## src/rtl/aes_ahb_initiator_pkg.sv

```systemverilog
// Shared constants and types for the AES AHB-Lite initiator.
// Address map of the AES slave and the job sequencer states.
package aes_ahb_pkg;

    localparam logic [31:0] ADDR_DATA   = 32'd100;
    localparam logic [31:0] ADDR_KEY    = 32'd200;
    localparam logic [31:0] ADDR_CTRL   = 32'd301;
    localparam logic [31:0] ADDR_COMMIT = 32'd401;
    localparam int          WAIT_CYCLES = 20;

    localparam logic [1:0] HTRANS_IDLE   = 2'b00;
    localparam logic [1:0] HTRANS_NONSEQ = 2'b10;
    localparam logic [2:0] HSIZE_WORD    = 3'b010;
    localparam logic [2:0] HBURST_SINGLE = 3'b000;

    typedef enum logic [3:0] {
        IDLE,
        WR_DATA,
        COMMIT_DATA,
        WR_KEY,
        COMMIT_KEY,
        WR_CTRL,
        COMMIT_CTRL,
        WAIT,
        RD,
        DONE
    } state_t;

endpackage

```

## src/rtl/aes_ahb_initiator_if.sv

```systemverilog
// AHB-Lite signal bundle between the initiator and the AES slave.
// Master drives address/control/write data; slave returns ready/read data.
interface aes_ahb_initiator_if;

    logic [31:0] HADDR;
    logic [31:0] HWDATA;
    logic        HWRITE;
    logic [1:0]  HTRANS;
    logic [2:0]  HSIZE;
    logic [2:0]  HBURST;
    logic        HREADY;
    logic [31:0] HRDATA;

    modport master (
        output HADDR, HWDATA, HWRITE, HTRANS, HSIZE, HBURST,
        input  HREADY, HRDATA
    );

    modport slave (
        input  HADDR, HWDATA, HWRITE, HTRANS, HSIZE, HBURST,
        output HREADY, HRDATA
    );

endinterface

```

## src/rtl/aes_ahb_initiator.sv

```systemverilog
// AHB-Lite master running one AES job: load data and key, commit,
// set enable/mode, wait, then read the 128-bit result back.
module aes_ahb_initiator
    import aes_ahb_pkg::*;
(
    input  logic         HCLK,
    input  logic         HRESET,
    input  logic         start,
    input  logic [127:0] data_in,
    input  logic [127:0] key_in,
    input  logic         encrypt_mode,
    output logic         busy,
    output logic [127:0] result,
    output logic         result_valid,
    aes_ahb_initiator_if.master bus
);

    localparam logic [7:0] WAIT_LAST = 8'(WAIT_CYCLES - 1);

    state_t          state, state_n;
    logic [1:0]      idx, idx_n;
    logic [7:0]      cnt, cnt_n;
    logic [3:0][31:0] data_r, key_r, shadow;
    logic            mode_r;
    logic [31:0]     hwdata_r, wdata_n, haddr_n;
    logic            hwrite_n;
    logic [1:0]      htrans_n;
    logic            rd_dp;
    logic [1:0]      rd_word;
    logic            accept;

    assign accept = (state == IDLE) && start && !busy;

    assign bus.HADDR  = haddr_n;
    assign bus.HTRANS = htrans_n;
    assign bus.HWRITE = hwrite_n;
    assign bus.HWDATA = hwdata_r;
    assign bus.HSIZE  = HSIZE_WORD;
    assign bus.HBURST = HBURST_SINGLE;

    // Sequencer state, word index and wait counter.
    always_ff @(posedge HCLK or posedge HRESET) begin
        if (HRESET) begin
            state <= IDLE;
            idx   <= '0;
            cnt   <= '0;
        end else begin
            state <= state_n;
            idx   <= idx_n;
            cnt   <= cnt_n;
        end
    end

    // Next state and the current address phase; advances only on HREADY.
    always_comb begin
        state_n  = state;
        idx_n    = idx;
        cnt_n    = cnt;
        haddr_n  = '0;
        htrans_n = HTRANS_IDLE;
        hwrite_n = 1'b0;
        wdata_n  = '0;
        case (state)
            IDLE: begin
                if (accept) begin
                    state_n = WR_DATA;
                    idx_n   = '0;
                end
            end
            WR_DATA: begin
                haddr_n  = ADDR_DATA + {30'd0, idx};
                htrans_n = HTRANS_NONSEQ;
                hwrite_n = 1'b1;
                wdata_n  = data_r[~idx];
                if (bus.HREADY) begin
                    idx_n = idx + 2'd1;
                    if (idx == 2'd3) state_n = COMMIT_DATA;
                end
            end
            COMMIT_DATA: begin
                haddr_n  = ADDR_COMMIT;
                htrans_n = HTRANS_NONSEQ;
                hwrite_n = 1'b1;
                if (bus.HREADY) state_n = WR_KEY;
            end
            WR_KEY: begin
                haddr_n  = ADDR_KEY + {30'd0, idx};
                htrans_n = HTRANS_NONSEQ;
                hwrite_n = 1'b1;
                wdata_n  = key_r[~idx];
                if (bus.HREADY) begin
                    idx_n = idx + 2'd1;
                    if (idx == 2'd3) state_n = COMMIT_KEY;
                end
            end
            COMMIT_KEY: begin
                haddr_n  = ADDR_COMMIT + 32'd1;
                htrans_n = HTRANS_NONSEQ;
                hwrite_n = 1'b1;
                if (bus.HREADY) state_n = WR_CTRL;
            end
            WR_CTRL: begin
                haddr_n  = ADDR_CTRL + {30'd0, idx};
                htrans_n = HTRANS_NONSEQ;
                hwrite_n = 1'b1;
                wdata_n  = (idx == 2'd0) ? 32'd1 : {31'd0, mode_r};
                if (bus.HREADY) begin
                    if (idx == 2'd1) begin
                        idx_n   = '0;
                        state_n = COMMIT_CTRL;
                    end else begin
                        idx_n = idx + 2'd1;
                    end
                end
            end
            COMMIT_CTRL: begin
                haddr_n  = ADDR_COMMIT + 32'd2;
                htrans_n = HTRANS_NONSEQ;
                hwrite_n = 1'b1;
                if (bus.HREADY) begin
                    state_n = WAIT;
                    cnt_n   = '0;
                end
            end
            WAIT: begin
                if (bus.HREADY) begin
                    if (cnt == WAIT_LAST) begin
                        state_n = RD;
                        cnt_n   = '0;
                        idx_n   = '0;
                    end else begin
                        cnt_n = cnt + 8'd1;
                    end
                end
            end
            RD: begin
                haddr_n  = ADDR_DATA + {30'd0, idx};
                htrans_n = HTRANS_NONSEQ;
                if (bus.HREADY) begin
                    idx_n = idx + 2'd1;
                    if (idx == 2'd3) state_n = DONE;
                end
            end
            DONE: begin
                if (bus.HREADY) state_n = IDLE;
            end
            default: state_n = IDLE;
        endcase
    end

    // Job latches, lagged write data, read capture and result handoff.
    always_ff @(posedge HCLK or posedge HRESET) begin
        if (HRESET) begin
            data_r       <= '0;
            key_r        <= '0;
            mode_r       <= 1'b0;
            busy         <= 1'b0;
            hwdata_r     <= '0;
            rd_dp        <= 1'b0;
            rd_word      <= '0;
            shadow       <= '0;
            result       <= '0;
            result_valid <= 1'b0;
        end else begin
            result_valid <= 1'b0;
            if (accept) begin
                data_r <= data_in;
                key_r  <= key_in;
                mode_r <= encrypt_mode;
                busy   <= 1'b1;
            end else if (result_valid) begin
                busy <= 1'b0;
            end
            if (bus.HREADY) begin
                hwdata_r <= wdata_n;
                rd_dp    <= (state == RD);
                rd_word  <= idx;
                if (rd_dp) shadow[~rd_word] <= bus.HRDATA;
                if (state == DONE) begin
                    result       <= {shadow[3:1], bus.HRDATA};
                    result_valid <= 1'b1;
                end
            end
        end
    end

endmodule

```

## src/flat_wrapper.sv

```systemverilog
// flat-port wrapper written by rule: the top's interface ports become plain ports
module aes_ahb_initiator_flat import aes_ahb_pkg::*;
  (HCLK, HRESET, start, data_in, key_in, encrypt_mode, busy, result, result_valid, bus_HADDR, bus_HWDATA, bus_HWRITE, bus_HTRANS, bus_HSIZE, bus_HBURST, bus_HREADY, bus_HRDATA);
  aes_ahb_initiator_if bus_i ();
  input  logic HCLK;
  input  logic HRESET;
  input  logic start;
  input  logic [127:0] data_in;
  input  logic [127:0] key_in;
  input  logic encrypt_mode;
  output logic busy;
  output logic [127:0] result;
  output logic result_valid;
  output wire logic [$bits(bus_i.HADDR)-1:0] bus_HADDR;
  output wire logic [$bits(bus_i.HWDATA)-1:0] bus_HWDATA;
  output wire logic [$bits(bus_i.HWRITE)-1:0] bus_HWRITE;
  output wire logic [$bits(bus_i.HTRANS)-1:0] bus_HTRANS;
  output wire logic [$bits(bus_i.HSIZE)-1:0] bus_HSIZE;
  output wire logic [$bits(bus_i.HBURST)-1:0] bus_HBURST;
  input wire logic [$bits(bus_i.HREADY)-1:0] bus_HREADY;
  input wire logic [$bits(bus_i.HRDATA)-1:0] bus_HRDATA;
  assign bus_HADDR = bus_i.HADDR;
  assign bus_HWDATA = bus_i.HWDATA;
  assign bus_HWRITE = bus_i.HWRITE;
  assign bus_HTRANS = bus_i.HTRANS;
  assign bus_HSIZE = bus_i.HSIZE;
  assign bus_HBURST = bus_i.HBURST;
  assign bus_i.HREADY = bus_HREADY;
  assign bus_i.HRDATA = bus_HRDATA;
  aes_ahb_initiator u_core (.HCLK(HCLK), .HRESET(HRESET), .start(start), .data_in(data_in), .key_in(key_in), .encrypt_mode(encrypt_mode), .busy(busy), .result(result), .result_valid(result_valid), .bus(bus_i));
endmodule
```

## config.mk

```make
export PLATFORM = ihp-sg13g2
export DESIGN_NAME = aes_ahb_initiator_flat
export DESIGN_NICKNAME = d
export VERILOG_FILES = /design/src/rtl/aes_ahb_initiator_pkg.sv /design/src/rtl/aes_ahb_initiator_if.sv /design/src/rtl/aes_ahb_initiator.sv /design/src/flat_wrapper.sv
export SDC_FILE = /design/constraint.sdc
export NUM_CORES = 1
export LEC_CHECK = 0
export BUFFER_PORTS_ARGS = -buffer_cell sg13g2_buf_2
export CAP_MARGIN = 15
export CORE_AREA = 20 20 336 339
export DETAILED_ROUTE_END_ITERATION = 10
export DIE_AREA = 0 0 356 359
export PLACE_DENSITY_LB_ADDON = 0.25
export SLEW_MARGIN = 25
export SYNTH_ARGS = -nofsm -noshare
export SYNTH_HDL_FRONTEND = slang
export SYNTH_SLANG_ARGS = --single-unit
```

## constraint.sdc

```tcl
create_clock -name HCLK -period 14.63 [get_ports HCLK]
set_clock_uncertainty 0.2 [all_clocks]
set_input_delay 0.7315 -clock HCLK [delete_from_list [all_inputs] [get_ports HCLK]]
set_output_delay 0.7315 -clock HCLK [all_outputs]
set_load 0.1 [all_outputs]
```

## ihp-sg13g2_excerpts/config.mk

```make
# Some lines of ihp-sg13g2/config.mk
# A value set with ?= is a default, which the design's own settings replace.
export DONT_USE_CELLS += \
sg13g2_lgcp_1 \
sg13g2_sighold \
sg13g2_slgcp_1 \
sg13g2_dfrbp_2
export MIN_ROUTING_LAYER    ?= Metal2
export MAX_ROUTING_LAYER    ?= Metal5
```

## ihp-sg13g2_excerpts/tech.lef

```lef
# Some lines of ihp-sg13g2/lef/sg13g2_tech.lef
LAYER Metal2
  TYPE ROUTING ;
  DIRECTION VERTICAL ;
  PITCH 0.48 ;
  WIDTH 0.20 ;
END Metal2
LAYER Metal3
  TYPE ROUTING ;
  DIRECTION HORIZONTAL ;
  PITCH 0.42 ;
  WIDTH 0.20 ;
END Metal3
LAYER Metal4
  TYPE ROUTING ;
  DIRECTION VERTICAL ;
  PITCH 0.48 ;
  WIDTH 0.20 ;
END Metal4
LAYER Metal5
  TYPE ROUTING ;
  DIRECTION HORIZONTAL ;
  PITCH 0.42 ;
  WIDTH 0.20 ;
END Metal5
# Some lines of ihp-sg13g2/lef/sg13g2_stdcell.lef
SITE CoreSite
  CLASS CORE ;
  SIZE 0.48 BY 3.78 ;
END CoreSite
```

## ihp-sg13g2_excerpts/setRC.tcl

```tcl
# Some lines of ihp-sg13g2/setRC.tcl
# kohm/um and pF/um, for estimates until the routed wires are extracted.
set_layer_rc -layer Metal2 -resistance 2.53519E-03 -capacitance 1.69121E-04
set_layer_rc -layer Metal3 -resistance 1.54329E-03 -capacitance 1.82832E-04
set_layer_rc -layer Metal4 -resistance 6.31424E-04 -capacitance 1.66454E-04
set_layer_rc -layer Metal5 -resistance 6.84051E-04 -capacitance 8.57431E-05
set_wire_rc -signal -resistance 2.07259E-03 -capacitance 1.73072E-04
set_wire_rc -clock -resistance 2.48603E-03 -capacitance 1.44812E-04
```

## ihp-sg13g2_excerpts/cells.lib

```liberty
/* Excerpt of the cell library that the flow read, with its values unchanged. It holds, for a
   selection of cell families, the type with the most instances after synthesis of run 1. Some cells
   of the worst setup path after layout of run 1 are included. Delay tables are given for some arcs
   of that path, cut to the rows and columns near its slews and loads. Of an arc's conditions, only
   those that set its delay on the path are kept. Other cells, attributes and tables are omitted. */
/* ihp-sg13g2/lib/sg13g2_stdcell_typ_1p20V_25C.lib */
library (sg13g2_stdcell_typ_1p20V_25C) {
  delay_model : table_lookup;
  capacitive_load_unit (1,pf);
  leakage_power_unit : "1pW";
  time_unit : "1ns";
  voltage_unit : "1V";
  nom_temperature : 25;
  nom_voltage : 1.2;
  operating_conditions (sg13g2_stdcell_typ_1p20V_25C) {
    process : 1;
    temperature : 25;
    voltage : 1.2;
  }
  lu_table_template (TIMING_DELAY_7x7ds1) {
    variable_1 : input_net_transition;
    variable_2 : total_output_net_capacitance;
  }
  cell (sg13g2_a21oi_1) {
    area : 9.072;
    cell_leakage_power : 114.477;
    pin (Y) {
      direction : "output";
      function : "!((A1*A2)+B1)";
      max_capacitance : 0.3;
      timing () {
        related_pin : "A2";
        timing_sense : negative_unate;
        timing_type : combinational;
        cell_fall (TIMING_DELAY_7x7ds1) {
          index_1 ("0.0186, 0.0966, 0.174");
          index_2 ("0.001, 0.0234");
          values ( \
            "0.0437264, 0.138243", \
            "0.0725252, 0.175583", \
            "0.0914559, 0.207923" \
          );
        }
      }
    }
    pin (A1) {
      direction : "input";
      capacitance : 0.00301392;
    }
    pin (A2) {
      direction : "input";
      capacitance : 0.00304949;
    }
    pin (B1) {
      direction : "input";
      capacitance : 0.00287829;
    }
  }
  cell (sg13g2_a22oi_1) {
    area : 10.8486;
    pin (Y) {
      direction : "output";
      function : "!((A1*A2)+(B1*B2))";
      max_capacitance : 0.3;
      timing () {
        related_pin : "B1";
        timing_sense : negative_unate;
        timing_type : combinational;
        when : "(A1 * !A2)";
        cell_rise (TIMING_DELAY_7x7ds1) {
          index_1 ("0.0186, 0.0966");
          index_2 ("0.001, 0.0234, 0.039");
          values ( \
            "0.0570122, 0.189285, 0.279486", \
            "0.0875936, 0.225227, 0.315707" \
          );
        }
      }
    }
    pin (A1) {
      direction : "input";
      capacitance : 0.00310361;
    }
    pin (A2) {
      direction : "input";
      capacitance : 0.00309569;
    }
    pin (B1) {
      direction : "input";
      capacitance : 0.00303787;
    }
    pin (B2) {
      direction : "input";
      capacitance : 0.00301539;
    }
  }
  cell (sg13g2_buf_1) {
    area : 7.2576;
    pin (X) {
      direction : "output";
      function : "A";
      max_capacitance : 0.3;
      timing () {
        related_pin : "A";
        timing_sense : positive_unate;
        timing_type : combinational;
        cell_rise (TIMING_DELAY_7x7ds1) {
          index_1 ("0.0186, 0.0966, 0.174, 0.3294, 0.6408");
          index_2 ("0.039, 0.0648, 0.108");
          values ( \
            "0.158891, 0.230819, 0.350969", \
            "0.192875, 0.26469, 0.385024", \
            "0.214343, 0.286279, 0.406452", \
            "0.246186, 0.317797, 0.437829", \
            "0.292117, 0.363637, 0.483223" \
          );
        }
      }
    }
    pin (A) {
      direction : "input";
      capacitance : 0.00226339;
    }
  }
  cell (sg13g2_dfrbpq_1) {
    area : 48.9888;
    cell_leakage_power : 510.516;
    pin (Q) {
      direction : "output";
      function : "IQ";
      max_capacitance : 0.3;
      timing () {
        related_pin : "CLK";
        timing_sense : non_unate;
        timing_type : rising_edge;
        cell_rise (TIMING_DELAY_7x7ds1) {
          index_1 ("0.0186, 0.0966, 0.174");
          index_2 ("0.001, 0.0234, 0.039");
          values ( \
            "0.156312, 0.221556, 0.264872", \
            "0.193883, 0.259702, 0.303134", \
            "0.219552, 0.28525, 0.328671" \
          );
        }
      }
    }
    pin (CLK) {
      direction : "input";
      capacitance : 0.00276968;
    }
    pin (D) {
      direction : "input";
      capacitance : 0.00141962;
    }
    pin (RESET_B) {
      direction : "input";
      capacitance : 0.00508666;
    }
    ff (IQ,IQN) {
      clear : "RESET_B'";
      clocked_on : "CLK";
      next_state : "D";
    }
  }
  cell (sg13g2_mux2_1) {
    area : 18.144;
    cell_leakage_power : 246.339;
    pin (X) {
      direction : "output";
      function : "(!S*A0)+(S*A1)";
      max_capacitance : 0.3;
    }
    pin (A0) {
      direction : "input";
      capacitance : 0.00278055;
    }
    pin (A1) {
      direction : "input";
      capacitance : 0.00288461;
    }
    pin (S) {
      direction : "input";
      capacitance : 0.00505031;
    }
  }
  cell (sg13g2_mux4_1) {
    area : 38.1024;
    pin (X) {
      direction : "output";
      function : "(A0*(!S0*!S1))+(A1*(S0*!S1))+(A2*(!S0*S1))+(A3*(S0*S1))";
      max_capacitance : 0.3;
      timing () {
        related_pin : "S0";
        timing_sense : negative_unate;
        timing_type : combinational;
        when : "(A2 * !A3 * S1)";
        cell_fall (TIMING_DELAY_7x7ds1) {
          index_1 ("0.3294, 0.6408");
          index_2 ("0.001, 0.0234");
          values ( \
            "0.296848, 0.377372", \
            "0.352369, 0.433161" \
          );
        }
      }
    }
    pin (A0) {
      direction : "input";
      capacitance : 0.0027824;
    }
    pin (A1) {
      direction : "input";
      capacitance : 0.00275974;
    }
    pin (A2) {
      direction : "input";
      capacitance : 0.00278105;
    }
    pin (A3) {
      direction : "input";
      capacitance : 0.00284281;
    }
    pin (S0) {
      direction : "input";
      capacitance : 0.00824878;
    }
    pin (S1) {
      direction : "input";
      capacitance : 0.00501805;
    }
  }
}
```

# Cells and area after synthesis of run 1, for the excerpt's cell types
[synth_cells_by_type]
columns = ["cell", "count", "total_area_um2"]
rows = [
  ["dfrbpq_1", 532, 26062.0],
  ["mux2_1", 483, 8763.6],
  ["mux4_1", 64, 2438.6],
  ["a21oi_1", 47, 426.4],
  ["buf_1", 43, 312.1],
  ["a22oi_1", 37, 401.4],
  ["types not in the excerpt (31)", 278, 3264.1],
  ["all cells", 1484, 41668.1],
]

# Worst setup path after layout of run 1, arc by arc
# Extracted parasitics: loads include the wires, and delays are computed at the effective capacitance, not at the whole load.
[layout_path_start]
kind = "flip-flop to flip-flop"
launch_clk_at_ns = 0.3271
[layout_arcs]
columns = ["cell", "arc", "edge_in_out", "wire_delay_in_ns", "in_slew_ns", "fanout", "load_cap_pF", "cell_delay_ns"]
rows = [
  ["dfrbpq_1", "CLK to Q", "rise to rise", 0.0000, 0.0248, 4, 0.0165, 0.2043],
  ["buf_1", "A to X", "rise to rise", 0.0001, 0.0750, 8, 0.0543, 0.2250],
  ["buf_1", "A to X", "rise to rise", 0.0023, 0.2256, 7, 0.0870, 0.3572],
  ["buf_1", "A to X", "rise to rise", 0.0022, 0.3568, 6, 0.0688, 0.3322],
  ["buf_1", "A to X", "rise to rise", 0.0015, 0.2842, 8, 0.0976, 0.3970],
  ["buf_1", "A to X", "rise to rise", 0.0048, 0.4002, 7, 0.0955, 0.4124],
  ["mux4_1", "S0 to X", "rise to fall", 0.0007, 0.3913, 1, 0.0172, 0.3661],
  ["a22oi_1", "B1 to Y", "fall to rise", 0.0005, 0.0902, 1, 0.0055, 0.1126],
  ["a21oi_1", "A2 to Y", "rise to fall", 0.0000, 0.0930, 1, 0.0065, 0.0964],
]
[layout_path_end]
arrival_ns = 2.8426
t_required_ns = 14.6246
slack_ns = 11.7820

==> metrics list, run 1 <==
- Worst EP arrival: 2.84 ns
- Type of origin of the critical path: flip-flop
- Area delta synth->final: 20.1%
- Counting the buffers created by CTS gives 84.
* Post-synth cell types: 37
* Outcome: complete, but fails checks
- Number of levels the H-tree was split into: 4
* Post-CTS setup buffers: 0
* Crit Path Class: reg -> reg
- After synthesis the cells add up to 41700 sq um.
- The floorplan has 83 rows.
* Worst-case vdd ir drop: 792 uV
- Clock buffer depth: 3
* Die area: 128000 sq um
* Antenna violations before repair: 0
* Routed length per placed instance: 42.3 um
- The share of the Yosys chip area taken by registers is 0.625.
- The max-slew violation count came to 0.
- Synthesis handed over a netlist of 1484 instances.
- For flop-to-flop paths, the worst setup slack is 11.78 ns.
- In this run the static leakage power is 3470 nW.
* Pin count of the biggest net entering global routing: 17
* Most frequent cell after synthesis: sg13g2_dfrbpq_1
- After detailed placement, the total cell area comes to 45600 sq um.
- Fill cells in the final layout number 5114.
* CP most frequent cell: sg13g2_buf_1
- GR Overflow Total: 0
- The floorplan step defined a core boundary enclosing 99100 sq um.
* Metal3 WL: 53.7 mm
* WL Metal4: 412 um
- After the first detailed-routing iteration, the DRC count stood at 500.
* Dpl ws: 11.57 ns
- In this run the power density over the cells is 70.4 nW/um^2.
- Of all cell types, the one taking the most synthesized area is sg13g2_dfrbpq_1.
* Failing checks: max-fanout violations
- Number of cells after detailed placement: 2050
- Crit-path max cell delay: 0.41 ns
- RSZ-0062 raised after global routing: false
- The number of antenna diodes in the final layout is 0.
- Number of hold buffers added after cts: 0
- The max-fanout violation count came to 1.
- Final critical-path share of the clock period: 0.195
* Number of warnings issued by yosys: 1
- Of the post-synthesis cell area, the dominant cell type holds 0.625.
- STA puts the critical path data required time at 14.62 ns.
- After synthesis the netlist holds a flip-flop and latch count of 532.
* Die extent in y: 359 um
* Post-route worst setup slack: 11.78 ns
- The design draws 3.52 mW.
- First-pass GRT wire length: 130 mm
- Synth cell count leaders: 532 x sg13g2_dfrbpq_1, 483 x sg13g2_mux2_1, 64 x sg13g2_mux4_1, 47 x sg13g2_a21oi_1, 43 x sg13g2_buf_1
- Number of well taps: 0
* Clock sink count: 532
- Across every metal layer, demand over resource in global routing totals 0.0913.
* Post-Route Setup TNS: 0 ns
- Fraction of layout cells with a size suffix above 1: 0.267
* Routability-driven placement congestion ratio: 0.642
- Using the TritonRoute via totals, the vias-per-cell ratio works out to 6.27.
- Final Hold Violating Endpoints: 0
* Die W: 356 um
- The detail route stage leaves a number of antenna-violating nets equal to 0.
- The min-delay analysis places its worst path in the category reg -> reg.
- The initial utilization of the core area, before any placement, comes to 0.421.
- TritonCTS built the clock tree.
- The tree is rooted in a sg13g2_buf_16.
- Clock transition at path regs: 0.02 ns
* Count of final setup violators: 0
- Critical path capture point type: flip-flop
- In the post-synthesis netlist, the biggest area contributors are sg13g2_dfrbpq_1 63%, sg13g2_mux2_1 21%, sg13g2_mux4_1 5.9%.
* Worst hold slack after final layout: 0.0963 ns
* Uppermost metal layer occupied by signal nets: Metal4
- Derived from the worst setup path, the maximum achievable clock frequency is 351 MHz.
- Among all stages on the critical path, the largest delay is contributed by sg13g2_buf_1.
- Averaged over all synthesized cells, the footprint is 28.1 sq um.
- CP cell instances: buf_1 -> buf_1 -> buf_1 -> buf_1 -> buf_1 -> mux4_1 -> a22oi_1 -> a21oi_1
* Final critical-path required period: 2.85 ns
- Utilization after layout: 0.505
- Number of vias in the routed layout: 13500
* Detailed-routing iteration count for the pre-antenna-repair pass: 4
- Worst-path maximum fanout: 8
- Area used by multi-input combinational logic: 13500 sq um
- Insertion delay of the later-clocked pin in the worst-skew pair: 0.33 ns
* Resized Gates After CTS: 0
- The sequential cells in the finished layout cover a total of 26100 sq um.
- DRC violation count after routing: 0
* Finished Cell Area: 50000 sq um
- For this run, the leading register cell type out of synthesis is sg13g2_dfrbpq_1.
* Number of top-level pins: 496
* Max-slew headroom at the worst pin: 0.692
- Input and output buffers added on the ports amount to 465.
* Max capacitance violation total: 0
* Least-Margin Pin Slew: 0.773 ns
- Via count of the first global-routing pass: 15600
* Nets: 2429
- Wire length on Metal2: 36.7 mm
- After legalization and detailed placement, the total HPWL measured 73.9 mm.
- Final routed wirelength across all metal layers: 90.8 mm
- Layout Cells excl Fill: 2148
layer usage:
layer   track usage  vias up
Metal5            0        -
Metal3        0.194       78
Metal4            0        0
Metal1            -     7126
Metal2        0.167     6268
power by group:
| group | internal [mW] | switching [mW] |
|---|---|---|
| Sequential | 1.99 | 0.00684 |
| Clock | 0.962 | 0.450 |
| Combinational | 0.0328 | 0.0789 |
path summary, 6_finish.rpt:
| kind | start | to | depth (start not counted) |
|---|---|---|---|
| hold reg to reg | u_core.bus.HWDATA[3] | u_core.bus.HWDATA[3] | 2 |
| hold / removal | u_core.bus.HWDATA[3] | u_core.bus.HWDATA[3] | 2 |
| max in group asynchronous | HRESET | u_core.result[115] | 10 |
| setup / recovery | u_core.idx[0] | u_core.bus.HWDATA[10] | 8 |
| min in group asynchronous | HRESET | u_core.key_r[101] | 2 |
| setup reg to reg | u_core.idx[0] | u_core.bus.HWDATA[10] | 8 |
cells by family (layout without fill, tap and decap cells):
kind of cell | Yosys count | in the layout | synth area share
other | 2 | 30 | 0.000348
AO/OA/AOI/OAI | 116 | 116 | 0.0272
flip-flops | 532 | 532 | 0.625
buffers and inverters | 160 | 796 | 0.0511
multiplexers | 547 | 547 | 0.269
AND/OR/NAND/NOR | 127 | 127 | 0.0270
layout make-up:
class | count | share of cell area
clock buffers | 97 | 0.0879
clock inverters | 1 | 0.000218
inverters | 12 | 0.00138
multi-input cells | 790 | 0.269
flip-flops and latches | 532 | 0.521
tie cells | 30 | 0.00435
repair buffers | 686 | 0.116
state kept, by name, indices dropped and copies added (netlist names), 4 cells and up:
| signal | cells |
|---|---|
| u_core.shadow | 96 |
| u_core.result | 128 |
| u_core.cnt | 8 |
| u_core.bus.HWDATA | 32 |
| u_core.key_r | 128 |
| u_core.state | 4 |
| u_core.data_r | 128 |
layout by cell type (no fill, tap or decap), drive strengths merged:
master | Yosys | final
or2 | 5 | 5
and3 | 1 | 1
and4 | 1 | 1
mux2 | 483 | 483
a21o | 4 | 4
nand3b | 3 | 3
o21ai | 28 | 28
nand4 | 1 | 1
and2 | 6 | 6
nand2 | 20 | 20
dfrbpq | 532 | 532
mux4 | 64 | 64
inv | 12 | 13
or4 | 2 | 2
a21oi | 47 | 47
nor2b | 6 | 6
buf | 148 | 783
a22oi | 37 | 37
nand2b | 10 | 10
nor3 | 17 | 17
tielo | 1 | 29
or3 | 1 | 1
nand3 | 10 | 10
nor2 | 41 | 41
tiehi | 1 | 1
nor4 | 3 | 3
worst max-delay path, delay by kind of cell (launching register included):
family	cells	cell delay (ns)
flip-flops	1	0.20
AO/OA/AOI/OAI	2	0.21
buffers and inverters	5	1.72
multiplexers	1	0.37
No activity file was read; power rests on OpenSTA's default activity.
==> run 2: changes to the inputs <==
Clock period 14.63 ns to 2.6 ns, I/O delays scaled along.
==> metrics list, run 2 (same netlist as run 1, synthesis figures left out) <==
- The flow ran to the end, but the final reports show violations.
* Failing checks: max-fanout violations
* Starting density of the core: 0.421
- Endpoint of the worst hold path: u_core.rd_dp
* Detailed-routing iteration count for the pre-antenna-repair pass: 4
* Max-slew headroom at the worst pin: 0.793
* Maximum clock frequency: 501 MHz
* Number of levels the H-tree was split into: 4
- In this run, CTS created clock tree buffers numbering 84.
- Count of final setup violators: 0
- On the critical path, the stage with the largest delay is an instance of sg13g2_dfrbpq_1.
- Cell chosen for the clock root: sg13g2_buf_16
- Largest registers in the final layout: u_core.data_r (128), u_core.key_r (128), u_core.result (128)
- For flop-to-flop paths, the worst setup slack is 0.76 ns.
- Most frequent standard cell in the layout excluding fill and tap cells: sg13g2_dfrbpq_1
- Area of the core: 99100 sq um
- Across the whole layout, storage elements account for 26100 sq um.
* DRC violation count after routing: 0
* Nets: 2742
* Count of final max-slew check failures: 0
- Insertion delay of the later-clocked pin in the worst-skew pair: 0.34 ns
* Diode insertion count for antenna repair: 0
- Aggregate global-route resource usage: 0.101
- Power spread over the standard cell area amounts to 366 nW/um^2.
* Resized Gates After CTS: 0
- The number of placed instances, taps included, is 2071.
- After detailed routing, the average wire length per cell comes to 40.8 um.
* Post-CTS setup buffers: 0
- Once detail routing completed, the nets flagged for antenna violations numbered 0.
- CTS tree: built
- RSZ-0062 raised after global routing: false
- Routability-driven placement congestion ratio: 0.636
- Pin count of the biggest net entering global routing: 17
- By startpoint and endpoint, the worst setup path is classified as reg -> out.
- Fill cell instance count of the final layout: 4698
- Final critical-path share of the clock period: 0.768
- Type of origin of the critical path: flip-flop
* 1st-iter DRT viols: 587
* Launch instance of the worst register-to-register path: u_core.state[3]
- The tree built by TritonCTS fans out to 532 sinks.
- Final Hold Violating Endpoints: 0
- Fraction of layout cells with a size suffix above 1: 0.243
- Clock transition at path regs: 0.03 ns
* CP cell instances: buf_1 -> nand2b_1 -> o21ai_1 -> nand2_1 -> a21o_1 -> o21ai_1 -> buf_2
* Antenna violations before repair: 1
- Critical path capture point type: output port
- On the worst path, the slowest cell contributes a delay of 0.35 ns.
* Final critical-path required period: 2.00 ns
- The routed layout has 15100 vias.
- Using the TritonRoute via totals, the vias-per-cell ratio works out to 6.12.
- Post-Route Setup TNS: 0 ns
* DP Wirelength: 74.8 mm
* Most used cells in the layout excluding fill and tap cells: 532 x sg13g2_dfrbpq_1, 485 x sg13g2_buf_2, 483 x sg13g2_mux2_1
* Final routed wirelength across all metal layers: 100 mm
* Number of hold buffers added after cts: 292
- The max-fanout violation count came to 1.
- Summing all multi-input logic gate instances after layout gives 13500 sq um.
* FF-to-FF End: u_core.result[41]
* Worst EP arrival: 1.67 ns
- Across the run, the number of max-cap violations was 0.
- During placement, the flow inserted port buffers numbering 465.
- GR Overflow Total: 0
- Layout Cells excl Fill: 2461
- Along the worst path, the maximum fanout reaches 8.
* Via count of the first global-routing pass: 17000
* Number of well taps: 0
- The die is 359 um tall.
* Row count: 83
- Area delta synth->final: 32.1%
- The worst hold path was traced through 2 stages.
- CP most frequent cell: sg13g2_o21ai_1
- Utilization after layout: 0.556
* First-pass GRT wire length: 143 mm
* Die W: 356 um
* Die area: 128000 sq um
- 496 I/O pins were placed.
- The worst-case IR drop observed on VDD is 8210 uV.
* Least-Margin Pin Slew: 0.518 ns
* Clock buffer depth: 3
- Path category of the worst min-delay check: reg -> reg
* Length in cells of the worst reg-to-reg path: 5
- Leakage power: 3290 nW
- Data required time at the worst endpoint: 2.27 ns
- Hold Path Origin: u_core.rd_dp
[run 2: where the power goes]
| part | internal, mW | switching [mW] | total, mW |
|---|---|---|---|
| logic | 0.422 | 0.512 | 0.934 |
| registers | 11.2 | 0.0391 | 11.2 |
| clock network | 5.41 | 2.55 | 7.97 |
| total | 17.0 | 3.10 | 20.1 |
[run 2: how the worst max path moves through the flow]
stage                     cells past startpoint  slack, ns                     to       startpoint
after floorplan                               6       0.56          bus_HTRANS[1]  u_core.state[2]
after global placement                        5       0.75  u_core.bus.HWDATA[19]    u_core.idx[0]
after detailed placement                      7       0.75  u_core.bus.HWDATA[19]  u_core.state[3]
after CTS                                     7       0.47           bus_HADDR[0]    u_core.idx[0]
after global routing                          7       0.37           bus_HADDR[0]    u_core.idx[0]
final                                         7       0.60           bus_HADDR[0]    u_core.idx[0]
[run 2: per-layer routing]
metal	track usage	vias to the layer above	routed length [um]	part of all wire
Metal1	-	7776	-	-
Metal2	0.199	7120	43300	0.43
Metal3	0.200	170	55800	0.56
Metal4	0.00216	0	1220	0.012
Metal5	0	-	0	0
[run 2: cell type report]
cell class | instances | area share
clock buffer | 97 | 0.0799
clock inverter | 1 | 0.000198
inverter | 12 | 0.00148
multi-input combinational | 790 | 0.245
sequential | 532 | 0.473
tie | 30 | 0.00395
timing repair buffer | 999 | 0.197
[run 2: stage by stage]
stage                     hold slack, ns  instance area (sq um)  worst slack (ns)  total power, mW
final                             0.0956                  55100             0.604             20.1
after global routing              0.0775                  55100             0.370             20.5
after CTS                         0.0707                  55100             0.474             20.2
after detailed placement          0.0898                  45900             0.746             11.9
after global placement            0.0862                  45900             0.754             11.9
after floorplan                   0.0592                  41900             0.563             11.6
[run 2: worst max-delay path, delay by kind of cell, from the launching register on]
family          cells  cell delay, ns
compound gates      3            0.24
simple gates        2            0.22
flops               1            0.35
buf+inv             2            0.52
==> run 3: changes to the inputs <==
Clock period 2.6 ns to 1.8 ns, I/O delays scaled along.
==> metrics list, run 3 (same netlist as run 1, synthesis figures left out) <==
- Power comes to 29.1 mW.
* Count of port buffers added during placement: 465
* Via count of the first global-routing pass: 17300
- For the pin with the worst max-slew slack, the measured transition is 0.341 ns.
* Path category of the worst min-delay check: reg -> reg
- In this run, CTS created clock tree buffers numbering 84.
* CP most frequent cell: sg13g2_o21ai_1
- Routed length per placed instance: 40.6 um
- Clock-pin slew was measured on the worst setup and hold paths at 0.02 ns.
- Die extent in y: 359 um
- Headroom to the max-slew limit came out at 0.864.
- In this run the remaining antenna-violating nets after routing total 0.
- Final routed wirelength across all metal layers: 101 mm
- The floorplan has 83 rows.
- The run finished, with violations left.
- After routing the design area is 55700 sq um.
- Aggregate global-route resource usage: 0.101
- Count of final setup violators: 0
* Clock buffer depth: 3
- Slowest cell on the critical path: sg13g2_o21ai_1
- The number of failing hold endpoints at the final stage is 0.
* Area used by multi-input combinational logic: 13500 sq um
- The critical path contains buffers and inverters numbering 3 combined.
- The H-tree generated during clock tree synthesis spans 4 levels.
- TritonCTS built the clock tree.
* Pwr Density: 522 nW/um^2
- Critical path capture point type: output port
* Number of cells after detailed placement: 2089
* Largest delay contributor family on the critical path: compound AO/OA/AOI/OAI gates
- Count of final max-slew check failures: 0
* Worst-path maximum fanout: 8
- Post-route worst setup slack: 0.0924 ns
* Leakage power: 3260 nW
* Insertion delay of the later-clocked pin in the worst-skew pair: 0.34 ns
* Worst hold slack after final layout: 0.0908 ns
* DRC violation count after routing: 0
- Die W: 356 um
- Routability-driven placement congestion ratio: 0.633
- In the final layout, flip-flops and latches occupy 26100 sq um.
* WL Metal4: 822 um
- The die covers 128000 sq um.
* Area of the core: 99100 sq um
- Area delta synth->final: 33.7%
- At the end of the flow, the number of nets in the layout was 2762.
* Max capacitance violation total: 0
* 1st-iter DRT viols: 581
- The worst setup path is of the reg -> out kind.
- For this configuration, the core starts out at a cell density of 0.421.
- In the final layout, the share of cells above drive strength 1 is 0.264.
- Layout Cells excl Fill: 2481
* Data required time at the worst endpoint: 1.51 ns
* Diode insertion count for antenna repair: 0
- The final route contains 15100 vias.
- The library cell used most frequently in the layout, excluding fill and tap cells, is sg13g2_dfrbpq_1.
- First-pass GRT wire length: 144 mm
- Number of max-fanout violations in the final report: 1
* Detailed-routing iteration count for the pre-antenna-repair pass: 4
- At the worst endpoint, the arrival time is 1.42 ns.
* Wire length on Metal2: 44.7 mm
- DP Wirelength: 74.9 mm
- In the final layout, the registers with the most flip-flops are u_core.data_r (128), u_core.key_r (128), u_core.result (128).
* CP cell instances: buf_8 -> buf_4 -> o21ai_1 -> a22oi_1 -> o21ai_1 -> buf_16
* Standard cell area after detailed placement: 46400 sq um
* Worst-case vdd ir drop: 6500 uV
- GR Overflow Total: 0
* Dpl ws: 0.165 ns
- Maximum clock frequency: 586 MHz
- The worst setup path is launched from a flip-flop.
* Number of well taps: 0
- The tree is rooted in a sg13g2_buf_16.
* Final critical-path share of the clock period: 0.949
- Antenna violations before repair: 0
- Fill cell instance count of the final layout: 4693
- Pin count of the biggest net entering global routing: 17
- CTS saw 532 sinks.
* Uppermost metal layer occupied by signal nets: Metal5
* Vias per Instance: 6.10
- Leaving out fill and tap cells, the most frequent cells in the layout are 528 x sg13g2_dfrbpq_1, 508 x sg13g2_buf_2, 483 x sg13g2_mux2_1.
- Failing checks: max-fanout violations
- Crit-path max cell delay: 0.31 ns
* Number of top-level pins: 496
- After layout, the minimum clock period comes to 1.71 ns.
- Metal3 WL: 55.0 mm
run 3: worst paths after layout:
| kind | depth (start not counted) | slack, ns | start | to |
|---|---|---|---|---|
| max | 6 | 0.09 | u_core.state[1] | bus_HADDR[1] |
| min | 1 | 0.09 | u_core.result_valid | u_core.busy |
| max reg2reg | 7 | 0.15 | u_core.state[0] | u_core.bus.HWDATA[7] |
| min reg2reg | 1 | 0.09 | u_core.result_valid | u_core.busy |
| max in group asynchronous | 6 | 0.51 | HRESET | u_core.data_r[12] |
| min in group asynchronous | 4 | 0.32 | HRESET | u_core.result[47] |
run 3: repair_timing:
item                                    4_1_cts  5_1_grt
hold endpoints to repair                    406        0
setup buffers                                 0        3
pin swaps                                     1        3
endpoints found under the setup margin        3        8
resized for setup                             7       11
hold buffers                                291        0
run 3: per-stage QoR:
step	utilization	setup TNS [ns]
finish	0.562	0
floorplan	-	0
global placement	0.469	0
CTS	0.561	0
detailed placement	0.469	0
global route	0.562	-0.0124
run 3: area by class of cell:
type,instances,share of cell area
inverters,12,0.00150
clock inverters,1,0.000195
tie cells,30,0.00391
repair buffers,1019,0.205
flip-flops and latches,532,0.468
multi-input cells,790,0.242
clock buffers,97,0.0790
run 3: per-layer routing:
| metal | global-route usage | vias to the layer above |
|---|---|---|
| Metal1 | - | 7817 |
| Metal4 | 0.00123 | 8 |
| Metal3 | 0.197 | 127 |
| Metal5 | 0.000956 | - |
| Metal2 | 0.202 | 7191 |
run 3: where the power goes:
group	switching (mW)	internal, mW
clock network	3.69	7.82
registers	0.0535	16.2
logic	0.737	0.617
